[src/rtl/fetch_sequencer.sv]
// -----------------------------------------------------------------------------
// fetch_sequencer
//   Sequences instruction fetch around the PC register. Chooses the next PC
//   (sequential, branch, jump or trap), runs a req/ready + rvalid handshake
//   with instruction memory, presents the fetched word to decode with stall
//   back-pressure, and kills in-flight fetches when a redirect arrives.
//
// Ports
//   clk, rst                      clock, synchronous active-high reset
//   stall                         decode not ready, hold presented instr
//   branch_taken / branch_target  lowest-priority redirect
//   jump / jump_target            middle-priority redirect
//   trap / trap_vector            highest-priority redirect
//   imem_req, imem_addr           fetch request and word-aligned address
//   imem_ready                    request accepted when imem_req & imem_ready
//   imem_rvalid, imem_rdata       one response per accepted request
//   instr_valid, instr, instr_pc  fetched instruction presented to decode
//   fetch_err                     one-cycle pulse when a fetch times out
// -----------------------------------------------------------------------------
module fetch_sequencer #(
  parameter logic [31:0] RESET_VEC = 32'h0000_0000,
  parameter int          TIMEOUT   = 16
) (
  input  logic        clk,
  input  logic        rst,
  input  logic        stall,
  input  logic        branch_taken,
  input  logic [31:0] branch_target,
  input  logic        jump,
  input  logic [31:0] jump_target,
  input  logic        trap,
  input  logic [31:0] trap_vector,
  output logic        imem_req,
  output logic [31:0] imem_addr,
  input  logic        imem_ready,
  input  logic        imem_rvalid,
  input  logic [31:0] imem_rdata,
  output logic        instr_valid,
  output logic [31:0] instr,
  output logic [31:0] instr_pc,
  output logic        fetch_err
);

  localparam int TW = (TIMEOUT > 2) ? $clog2(TIMEOUT) : 1;
  localparam logic [TW-1:0] TIMER_LAST = TW'(TIMEOUT - 1);

  typedef enum logic [1:0] {IDLE, REQ, WAIT, HOLD} state_t;

  state_t        state_q, state_d;
  logic [31:0]   pc_q, pc_d;
  logic [31:0]   pend_pc_q, pend_pc_d;
  logic          pend_q, pend_d;
  logic          kill_q, kill_d;
  logic [TW-1:0] timer_q, timer_d;
  logic [31:0]   instr_q, instr_d;
  logic [31:0]   instr_pc_q, instr_pc_d;
  logic          err_q, err_d;

  logic          redirect;
  logic [31:0]   redir_raw;
  logic [31:0]   redir_tgt;

  assign redirect  = trap | jump | branch_taken;
  assign redir_raw = trap ? trap_vector : (jump ? jump_target : branch_target);
  assign redir_tgt = {redir_raw[31:2], 2'b00};

  always_ff @(posedge clk) begin
    if (rst) begin
      state_q    <= IDLE;
      pc_q       <= RESET_VEC;
      pend_pc_q  <= 32'h0;
      pend_q     <= 1'b0;
      kill_q     <= 1'b0;
      timer_q    <= '0;
      instr_q    <= 32'h0;
      instr_pc_q <= 32'h0;
      err_q      <= 1'b0;
    end else begin
      state_q    <= state_d;
      pc_q       <= pc_d;
      pend_pc_q  <= pend_pc_d;
      pend_q     <= pend_d;
      kill_q     <= kill_d;
      timer_q    <= timer_d;
      instr_q    <= instr_d;
      instr_pc_q <= instr_pc_d;
      err_q      <= err_d;
    end
  end

  always_comb begin
    state_d    = state_q;
    pc_d       = pc_q;
    pend_pc_d  = pend_pc_q;
    pend_d     = pend_q;
    kill_d     = kill_q;
    timer_d    = timer_q;
    instr_d    = instr_q;
    instr_pc_d = instr_pc_q;
    err_d      = 1'b0;

    case (state_q)
      IDLE: begin
        state_d = REQ;
        if (redirect) pc_d = redir_tgt;
      end

      REQ: begin
        if (imem_ready) begin
          state_d = WAIT;
          timer_d = '0;
          pend_d  = 1'b0;
          // The accepted request is already stale if a redirect is live now
          // or was parked while the address had to stay stable.
          if (redirect) begin
            kill_d = 1'b1;
            pc_d   = redir_tgt;
          end else if (pend_q) begin
            kill_d = 1'b1;
            pc_d   = pend_pc_q;
          end
        end else if (redirect) begin
          // Address must not change until accepted: park the target.
          pend_d    = 1'b1;
          pend_pc_d = redir_tgt;
        end
      end

      WAIT: begin
        timer_d = timer_q + 1'b1;
        if (imem_rvalid) begin
          state_d = REQ;
          kill_d  = 1'b0;
          if (redirect) begin
            pc_d = redir_tgt;
          end else if (!kill_q) begin
            instr_d    = imem_rdata;
            instr_pc_d = pc_q;
            state_d    = HOLD;
          end
        end else if (timer_q == TIMER_LAST) begin
          // Abandon the request; no response is expected for it any more.
          state_d = REQ;
          err_d   = 1'b1;
          kill_d  = 1'b0;
          if (redirect) pc_d = redir_tgt;
        end else if (redirect) begin
          kill_d = 1'b1;
          pc_d   = redir_tgt;
        end
      end

      HOLD: begin
        if (redirect) begin
          pc_d    = redir_tgt;
          state_d = REQ;
        end else if (!stall) begin
          pc_d    = pc_q + 32'd4;
          state_d = REQ;
        end
      end

      default: state_d = IDLE;
    endcase
  end

  assign imem_req    = (state_q == REQ);
  assign imem_addr   = pc_q;
  assign instr_valid = (state_q == HOLD);
  assign instr       = instr_q;
  assign instr_pc    = instr_pc_q;
  assign fetch_err   = err_q;

endmodule

[config.mk]
export PLATFORM = asap7
export DESIGN_NAME = fetch_sequencer
export DESIGN_NICKNAME = d
export VERILOG_FILES = /design/src/rtl/fetch_sequencer.sv
export SDC_FILE = /design/constraint.sdc
export NUM_CORES = 1
export LEC_CHECK = 0
export ABC_AREA = 1
export BUFFER_PORTS_ARGS = -buffer_cell BUFx3_ASAP7_75t_R
export CAP_MARGIN = 20
export CORE_ASPECT_RATIO = 1.75
export CORE_UTILIZATION = 36
export CORNER = WC
export DETAILED_ROUTE_END_ITERATION = 10
export REMOVE_ABC_BUFFERS = 1
export SETUP_SLACK_MARGIN = 30.0
export SLEW_MARGIN = 20
export SYNTH_ARGS = -nofsm -noshare
export SYNTH_HDL_FRONTEND = slang
export SYNTH_SLANG_ARGS = --single-unit
[constraint.sdc]
# times in ps, capacitances in fF
create_clock -name clk -period 960 [get_ports clk]
set_input_delay 192 -clock clk [delete_from_list [all_inputs] [get_ports clk]]
set_output_delay 192 -clock clk [all_outputs]
set_load 2 [all_outputs]
# --- Yosys cells after proc, flatten, opt, wreduce, memory -nomap -nowiden ---
# Index checks and enable logic that the tools add are counted.
word_totals:
  wordCells: 67
  in_bits: 136
  ram_bits: 0
  latch_bits: 0
  memories: 0
  reg_bits: 135
  mem_bits_ro: 0
op_classes:
  shifts: 0
  muxes: 28
  bitwise: 6
  n_eq_ne: 10
  mul: 0
  n_reduce_logical: 12
  n_lt_le_gt_ge: 0
  div_mod_pow: 0
  n_addsub: 2
ops:
  columns: ["operator", "count"]
  rows:
  - ["$mux W32", 8]
  - ["$pmux W32 S3", 1]
  - ["$add A32 B3 Y32 const B", 1]
  - ["$mux W2", 7]
  - ["$reduce_and A4 Y1", 3]
  - ["$mux W1", 8]
  - ["$pmux W2 S4", 1]
  - ["$pmux W4 S2", 1]
  - ["$reduce_and A3 Y1", 2]
  - ["$add A4 B1 Y4 const B", 1]
  - ["$eq A2 B2 Y1 const B", 2]
  - ["$eq A4 B4 Y1 const B", 1]
  - ["$mux W4", 1]
  - ["$ne A2 B1 Y1 const B", 2]
  - ["$ne A4 B4 Y1 const B", 1]
  - ["$not A1 Y1", 4]
  - ["$reduce_and A2 Y1", 2]
  - ["$reduce_bool A2 Y1", 2]
  - ["$ne A3 B1 Y1 const B", 1]
  - ["$ne A3 B2 Y1 const B", 1]
  - ["$ne A3 B3 Y1 const B", 1]
  - ["$reduce_or A3 Y1", 1]
  - ["$eq A2 B1 Y1 const B", 1]
  - ["$logic_not A2 Y1", 1]
  - ["3 further kinds", 4]

# --- Depth between registers and ports, before layout ---
# Gate-level depths: netlist (run 1).
depth:
  word_depth: 6
  mapped_depth: 10

# --- Worst setup path after synthesis (run 1) ---
# OpenSTA, ideal clock, no wires.
synth_path:
  path_kind: "input -> register"
  from: "input port jump"
  to: "register instr_pc_q[27] (netlist: instr_pc[27])"
  stages: 9
  slack_ps: 432.8
  arrival_ps: 499.6
  n_path_buf: 4
  path_cell_list: "BUFx3 -> NOR2x1 -> NAND2x2 -> INVx2 -> NAND2x2 -> BUFx6f -> BUFx3 -> OA211x2 -> BUFx2"
synth_between:
  elab_chain_cells: 4
synth_rtl:
  columns: ["item", "line_no", "rtl"]
  rows:
  - ["start, declared", "29", "input logic jump,"]
  - ["$or A1 B1 Y1 (2 in series)", "63", "assign redirect = trap | jump | branch_taken;"]
  - ["$not A1 Y1 (no source line)", null, null]
  - ["$reduce_and A4 Y1 (no source line)", null, null]
  - ["end signal, assigned", "86", "instr_pc_q <= instr_pc_d;"]
  - ["end, declared", "56", "logic [31:0] instr_pc_q, instr_pc_d;"]
# No other way between the ends.
# A chain may end at the register's enable or synchronous reset.

# --- Worst setup path after layout (run 1) ---
layout_path:
  from: "input port trap"
  to: "register pend_pc_q[26]"
layout_between:
  elab_chain_cells: 3
layout_rtl:
  columns: ["item", "line_no", "rtl"]
  rows:
  - ["start, declared", "31", "input logic trap,"]
  - ["$or A1 B1 Y1 (2 in series)", "63", null]
  - ["$reduce_and A3 Y1 (no source line)", null, null]
  - ["end signal, assigned", "81", "pend_pc_q <= pend_pc_d;"]
  - ["end, declared", "51", "logic [31:0] pend_pc_q, pend_pc_d;"]
# Parallel ways exist; a longest one is shown, timed or not.

==> qor.yml, run 1 <==
status: "complete, no violations"
hp-class: "flop to flop"
vias: 8597
finalCriticalPeriod_ps: 654
grt-ovfl-total: 0
critPathLaunch: "trap"
r2r-end: "pend_pc_q[26]$_SDFFE_PP0P_"
ys_async_sr_fraction_pct: 0
synth-seq-cells: 131
coreArea_um2: 332
hold_start: "kill_q$_SDFFE_PP0P_"
relSlewSlack_pct: 29.6
max_freq_mhz: 1530
cts_tree: "built"
synth_compound_area_share_pct: 30.9
hold_buffers: 0
hpwl_mm: 2.14
syn2layout_area_growth_pct: 19.7
grt_max_degree: 71
grt_setup_unrepaired: "no"
rows: 89
clkSlewWorstSetupHoldPaths_ps: 18
drive_above_1_share_pct: 34.0
peakVddDrop_v: 0.00129
holdWs_ps: 77.8
start_util_pct: 36.4
placed_area_um2: 137
slew_viol_final: 0
drc: 0
synth_comb_area_leader: "compound AO/OA/AOI/OAI gates"
synth_ff_type: "DFFHQNx1"
ctsResizeCount: 0
cp-end-kind: "flop"
fin_nets: 1319
cts.sinks: 131
tightest_slew_ps: 225
die_x_um: 15.9
vias_per_cell: 6.26
synth_fa_ha_area_share_pct: 0
setup_viol: 0
port_buffers: 224
synth_xor_area_share_pct: 0.397
cap_violations: 0
holdPathEnd: "kill_q$_SDFFE_PP0P_"
syn_area_per_cell_um2: 0.115
design_area_um2: 145
clock_path_buffers: 2
io_pins: 235
routed_wl_mm: 2.77
layout_common_cells: "BUFx3, NAND2x1, INVx1"
crit_path_start_kind: "input port"
gp_congestion: 0.538
yosys.cell_types.count: 32
grt_pass1_vias: 8361
cts_setup_buffers: 0
path_class: "input port to flop"
ff2ff_setup_slack_ps: 359
leakagePower_nw: 1920
synth_area_um2: 121
period_share_pct: 68.1
finClkSkew_ps: 9.63
yosys_warnings: 1
final_common_cell: "BUFx3"
hold_depth: 1
synth-simple-area-share_pct: 22.4
die_h_um: 26.3
worstRegToRegCells: 8
numCtsBuffers: 17
finalPower_mw: 0.424
track_usage_pct: 8.26
die_area_um2: 417
timing.final.hold_violations: 0
drtIter0Drc: 84
grt_first_pass_wirelength_mm: 4.32
power.density_nw_per_um2: 2930
cts-htree-levels: 4
cp_max_fo: 34
clockRootBuffer: "BUFx8"
crit_arrival_ps: 729
worst-endpoint-required_ps: 1035
ys_seq_area_share_pct: 31.6
postRouteAntennaNets: 0
antenna_cells: 0
firstDrtPassIters: 4
reg2reg_from: "state_q[1]$_SDFFE_PP0P_"
setup_tns_ps: 0
clock_latency_ps: 114
synth_cells: 1053
wire_per_inst_um: 2.02
==> layer usage <==
layer | up-vias | GRT usage (%) | share of wire [%] | wire length [um]
M1 | 3577 | - | - | -
M3 | 386 | 16.7 | 50 | 1370
M5 | 0 | 3.06 | 3.9 | 108
M7 | - | 0 | 0 | 0
M6 | 0 | 0 | 0 | 0
M2 | 4533 | 17.1 | 38 | 1050
M4 | 101 | 3.45 | 8.7 | 240
==> cells in the mapped netlist (5+ instances only) <==
cell / n / area, um^2
NAND2x1: 180 / 15.7
INVx1: 166 / 7.26
DFFHQNx1: 131 / 38.2
BUFx2: 98 / 7.14
AOI21x1: 83 / 9.68
NOR2x1: 76 / 6.65
OA211x2: 64 / 7.46
OAI21x1: 55 / 6.42
OA21x2: 44 / 4.49
AO21x1: 31 / 2.71
AOI22x1: 29 / 4.23
BUFx3: 21 / 1.84
AND2x2: 11 / 0.962
NAND3x1: 9 / 1.44
OAI22x1: 9 / 1.31
AND3x1: 6 / 0.525
INVx2: 5 / 0.292
==> per-stage QoR <==
| stage | util (%) | cells | setup WS, ps |
|---|---|---|---|
| floorplan | - | 928 | 176 |
| global placement | 41.2 | 1340 | 196 |
| detailed placement | 41.2 | 1340 | 200 |
| CTS | 43.5 | 1372 | 310 |
| global route | 43.6 | 1374 | 281 |
| finish | 43.6 | 1374 | 306 |
==> layout make-up <==
cell class	count	area, um^2
clock buffer	29	7.67
clock inverter	3	0.248
fill	1728	187
inverter	173	7.77
multi-input combinational	620	65.0
sequential	131	38.2
tap	178	5.19
tie	4	0.175
timing repair buffer	236	20.7
==> where the power goes <==
part | total [mW] | internal [mW] | switching [mW]
registers | 0.149 | 0.140 | 0.00828
logic | 0.0824 | 0.0364 | 0.0446
clock network | 0.193 | 0.133 | 0.0594
total | 0.424 | 0.310 | 0.112
==> registers in the layout, indices dropped and copies added, names as in the netlist <==
name / flops
pend_pc_q: 30
instr_pc: 30
imem_addr: 30
kill_q: 1
instr: 32
timer_q: 4
fetch_err: 1
pend_q: 1
state_q: 2
==> kinds of logic (layout without fill, tap and decap cells) <==
group | count (synthesis) | in the layout
AO/OA/AOI/OAI | 322 | 322
XOR/XNOR | 3 | 3
buffers and inverters | 301 | 441
flip-flops | 131 | 131
other | 1 | 4
AND/OR/NAND/NOR | 295 | 295
==> worst max-delay path, cell delays in order <==
cell and delay, ps:
BUFx3 70, INVx2 56, NAND2x2 59, AND2x2 113, INVx2 129, AO21x1 66, AOI21x1 20
==> worst max path at each step <==
stage / end / slack (ps) / depth (start not counted)
after floorplan: pend_pc_q[11]$_SDFFE_PP0P_ / 176 / 3
after global placement: pend_pc_q[22]$_SDFFE_PP0P_ / 196 / 7
after detailed placement: pend_pc_q[22]$_SDFFE_PP0P_ / 200 / 7
after CTS: pend_pc_q[24]$_SDFFE_PP0P_ / 310 / 7
after global routing: pend_pc_q[24]$_SDFFE_PP0P_ / 281 / 7
final: pend_pc_q[26]$_SDFFE_PP0P_ / 306 / 7
Power figures use the tool's default switching activity.
==> run 2, diff against run 1 <==
==> constraint.sdc (replaced) <==
# times in ps, capacitances in fF
create_clock -name clk -period 680 [get_ports clk]
set_input_delay 136 -clock clk [delete_from_list [all_inputs] [get_ports clk]]
set_output_delay 136 -clock clk [all_outputs]
set_load 2 [all_outputs]
==> qor.yml, run 2 (synthesized netlist as in run 1, its figures left out) <==
power.density_nw_per_um2: 4330  # was 2930 nW/um^2
start_util_pct: 36.4  # unchanged
p_clk_share_pct: 48.7  # was 45.4%
cts-htree-levels: 4  # unchanged
clkSlewWorstSetupHoldPaths_ps: 19  # was 18 ps
m3_wirelength_mm: 1.39  # was 1.37 mm
worst-endpoint-required_ps: 781  # was 1035 ps
finalPower_mw: 0.634  # was 0.424 mW
ctsResizeCount: 0  # unchanged
layout_common_cells: "BUFx3, NAND2x1, INVx1"  # unchanged
drc: 0  # unchanged
numCtsBuffers: 17  # unchanged
die_area_um2: 417  # unchanged
finalCriticalPeriod_ps: 584
cap_violations: 0  # unchanged
placed_area_um2: 137  # about the same
vias_per_cell: 6.31  # was 6.26
gp_congestion: 0.533  # was 0.538
timing.final.hold_violations: 0  # unchanged
drive_above_1_share_pct: 34.3  # was 34.0%
coreArea_um2: 332  # unchanged
pre_cts_ws_ps: 5.95  # was 200 ps
r2r-end: "imem_addr[8]$_SDFFE_PP0P_"  # was pend_pc_q[26]$_SDFFE_PP0P_
status: "complete, no violations"  # unchanged
final_common_cell: "BUFx3"  # unchanged
vias: 8694  # was 8,597
setup_slack_ps: 96.1  # was 306 ps
peakVddDrop_v: 0.00179  # was 0.00129 V
worstRegToRegCells: 8  # unchanged
power_switching_mw: 0.162  # was 0.112 mW
m2Wirelength_mm: 1.04  # was 1.05 mm
period_share_pct: 85.9
grt_max_degree: 58  # was 71
clockRootBuffer: "BUFx8"  # unchanged
path_class: "flop to flop"  # was input port to flop
seqPwrFrac_pct: 33.2  # was 35.2%
cts.sinks: 131  # unchanged
syn2layout_area_growth_pct: 21.0  # was 19.7%
hp-class: "input port to flop"  # was flop to flop
max_freq_mhz: 1710
drtIter0Drc: 84  # unchanged
routed.top_layer: "M5"  # unchanged
clock_path_buffers: 2  # unchanged
fin_nets: 1323  # was 1,319
grt_pass1_vias: 8506  # was 8,361
wire_per_inst_um: 2.02  # about the same
fin_util_pct: 44.1  # was 43.6%
cts_setup_buffers: 0  # unchanged
largest_register_ffs: 32  # unchanged
grt_first_pass_wirelength_mm: 4.33  # was 4.32 mm
cp_max_fo: 19  # was 34
hpwl_mm: 2.18  # was 2.14 mm
tightest_slew_ps: 224  # was 225 ps
reg2reg_from: "state_q[0]$_SDFFE_PP0P_"  # was state_q[1]$_SDFFE_PP0P_
io_pins: 235  # unchanged
fillerInstances: 1684  # was 1,728
design_area_um2: 147  # was 145 um^2
clock_latency_ps: 114  # about the same
crit_path_start_kind: "flop"  # was input port
grt-ovfl-total: 0  # unchanged
wl_m4_um: 234  # was 240 um
rows: 89  # unchanged
leakagePower_nw: 1960  # was 1920 nW
firstDrtPassIters: 4  # unchanged
postRouteAntennaNets: 0  # unchanged
ff2ff_setup_slack_ps: 96  # was 359 ps
comb_power_share_pct: 18.2  # was 19.4%
p_sw_share_pct: 25.5  # was 26.5%
die_h_um: 26.3  # unchanged
hold_buffers: 0  # unchanged
critPathLaunch: "state_q[0]$_SDFFE_PP0P_"  # was trap
routed_wl_mm: 2.78  # was 2.77 mm
endpoint: "imem_addr[8]$_SDFFE_PP0P_"  # was pend_pc_q[26]$_SDFFE_PP0P_
die_x_um: 15.9  # unchanged
slew_viol_final: 0  # unchanged
port_buffers: 224  # unchanged
relSlewSlack_pct: 30.0  # was 29.6%
p_int_mw: 0.471  # was 0.310 mW
cp-end-kind: "flop"  # unchanged
track_usage_pct: 8.28  # was 8.26%
crit_arrival_ps: 685  # was 729 ps
antenna_cells: 0  # unchanged
grt_setup_unrepaired: "no"  # unchanged
cts_tree: "built"  # unchanged
finClkSkew_ps: 9.05  # was 9.63 ps
setup_viol: 0  # unchanged
holdWs_ps: 60.8  # was 77.8 ps
[run 2: changes by cell type in the layout (fill, tap and decap cells not counted), sizes merged]
cell	previous run	this run
INV	176	177
BUF	265	268
[run 2: stage by stage]
stage | instances | setup TNS, ps
2_1_floorplan | 928 | -1693
3_3_place_gp | 1346 | 0
3_5_place_dp | 1346 | 0
4_1_cts | 1378 | 0
5_1_grt | 1378 | 0
6_report | 1378 | 0
[run 2: worst min path at each step]
stage	depth (start not counted)	slack (ps)	from	to
4_1_cts	2	56	rst	imem_addr[5]$_SDFFE_PP0P_
3_3_place_gp	1	78	kill_q$_SDFFE_PP0P_	kill_q$_SDFFE_PP0P_
3_5_place_dp	1	79	kill_q$_SDFFE_PP0P_	kill_q$_SDFFE_PP0P_
6_report	2	61	rst	timer_q[3]$_SDFFE_PP0P_
5_1_grt	2	58	rst	imem_addr[5]$_SDFFE_PP0P_
2_1_floorplan	1	75	kill_q$_SDFFE_PP0P_	kill_q$_SDFFE_PP0P_
[run 2: cell type report]
class | count | area (um^2) | share of cell area [%]
Sequential cell | 131 | 38.2 | 26.1
Tap cell | 178 | 5.19 | 3.54
Clock inverter | 4 | 0.321 | 0.219
Tie cell | 4 | 0.175 | 0.119
Timing Repair Buffer | 240 | 21.1 | 14.4
Clock buffer | 28 | 8.78 | 5.99
Multi-Input combinational cell | 620 | 65.0 | 44.3
Inverter | 173 | 7.77 | 5.30
[run 2: power by group through the flow]
stage / clock network, mW / logic (mW) / registers, mW
after floorplan: 0 / 0.0799 / 0.214
after global placement: 0 / 0.116 / 0.215
after detailed placement: 0 / 0.116 / 0.215
after CTS: 0.313 / 0.117 / 0.210
after global routing: 0.319 / 0.122 / 0.211
final: 0.309 / 0.115 / 0.210
[run 2: critical path: stages (launching register included)]
cell and delay [ps]:
DFFHQNx1 137, NOR2x2 47, INVx1 24, NOR2x1 25, BUFx2 83, INVx1 140
NOR3x1 63, OAI21x1 28, AOI21x1 18
[run 2: metal layers]
layer,up-vias,global-route usage (%)
M7,-,0
M6,0,0
M5,0,3.22
M4,102,3.22
M3,382,17.0
M2,4625,16.9
M1,3585,-
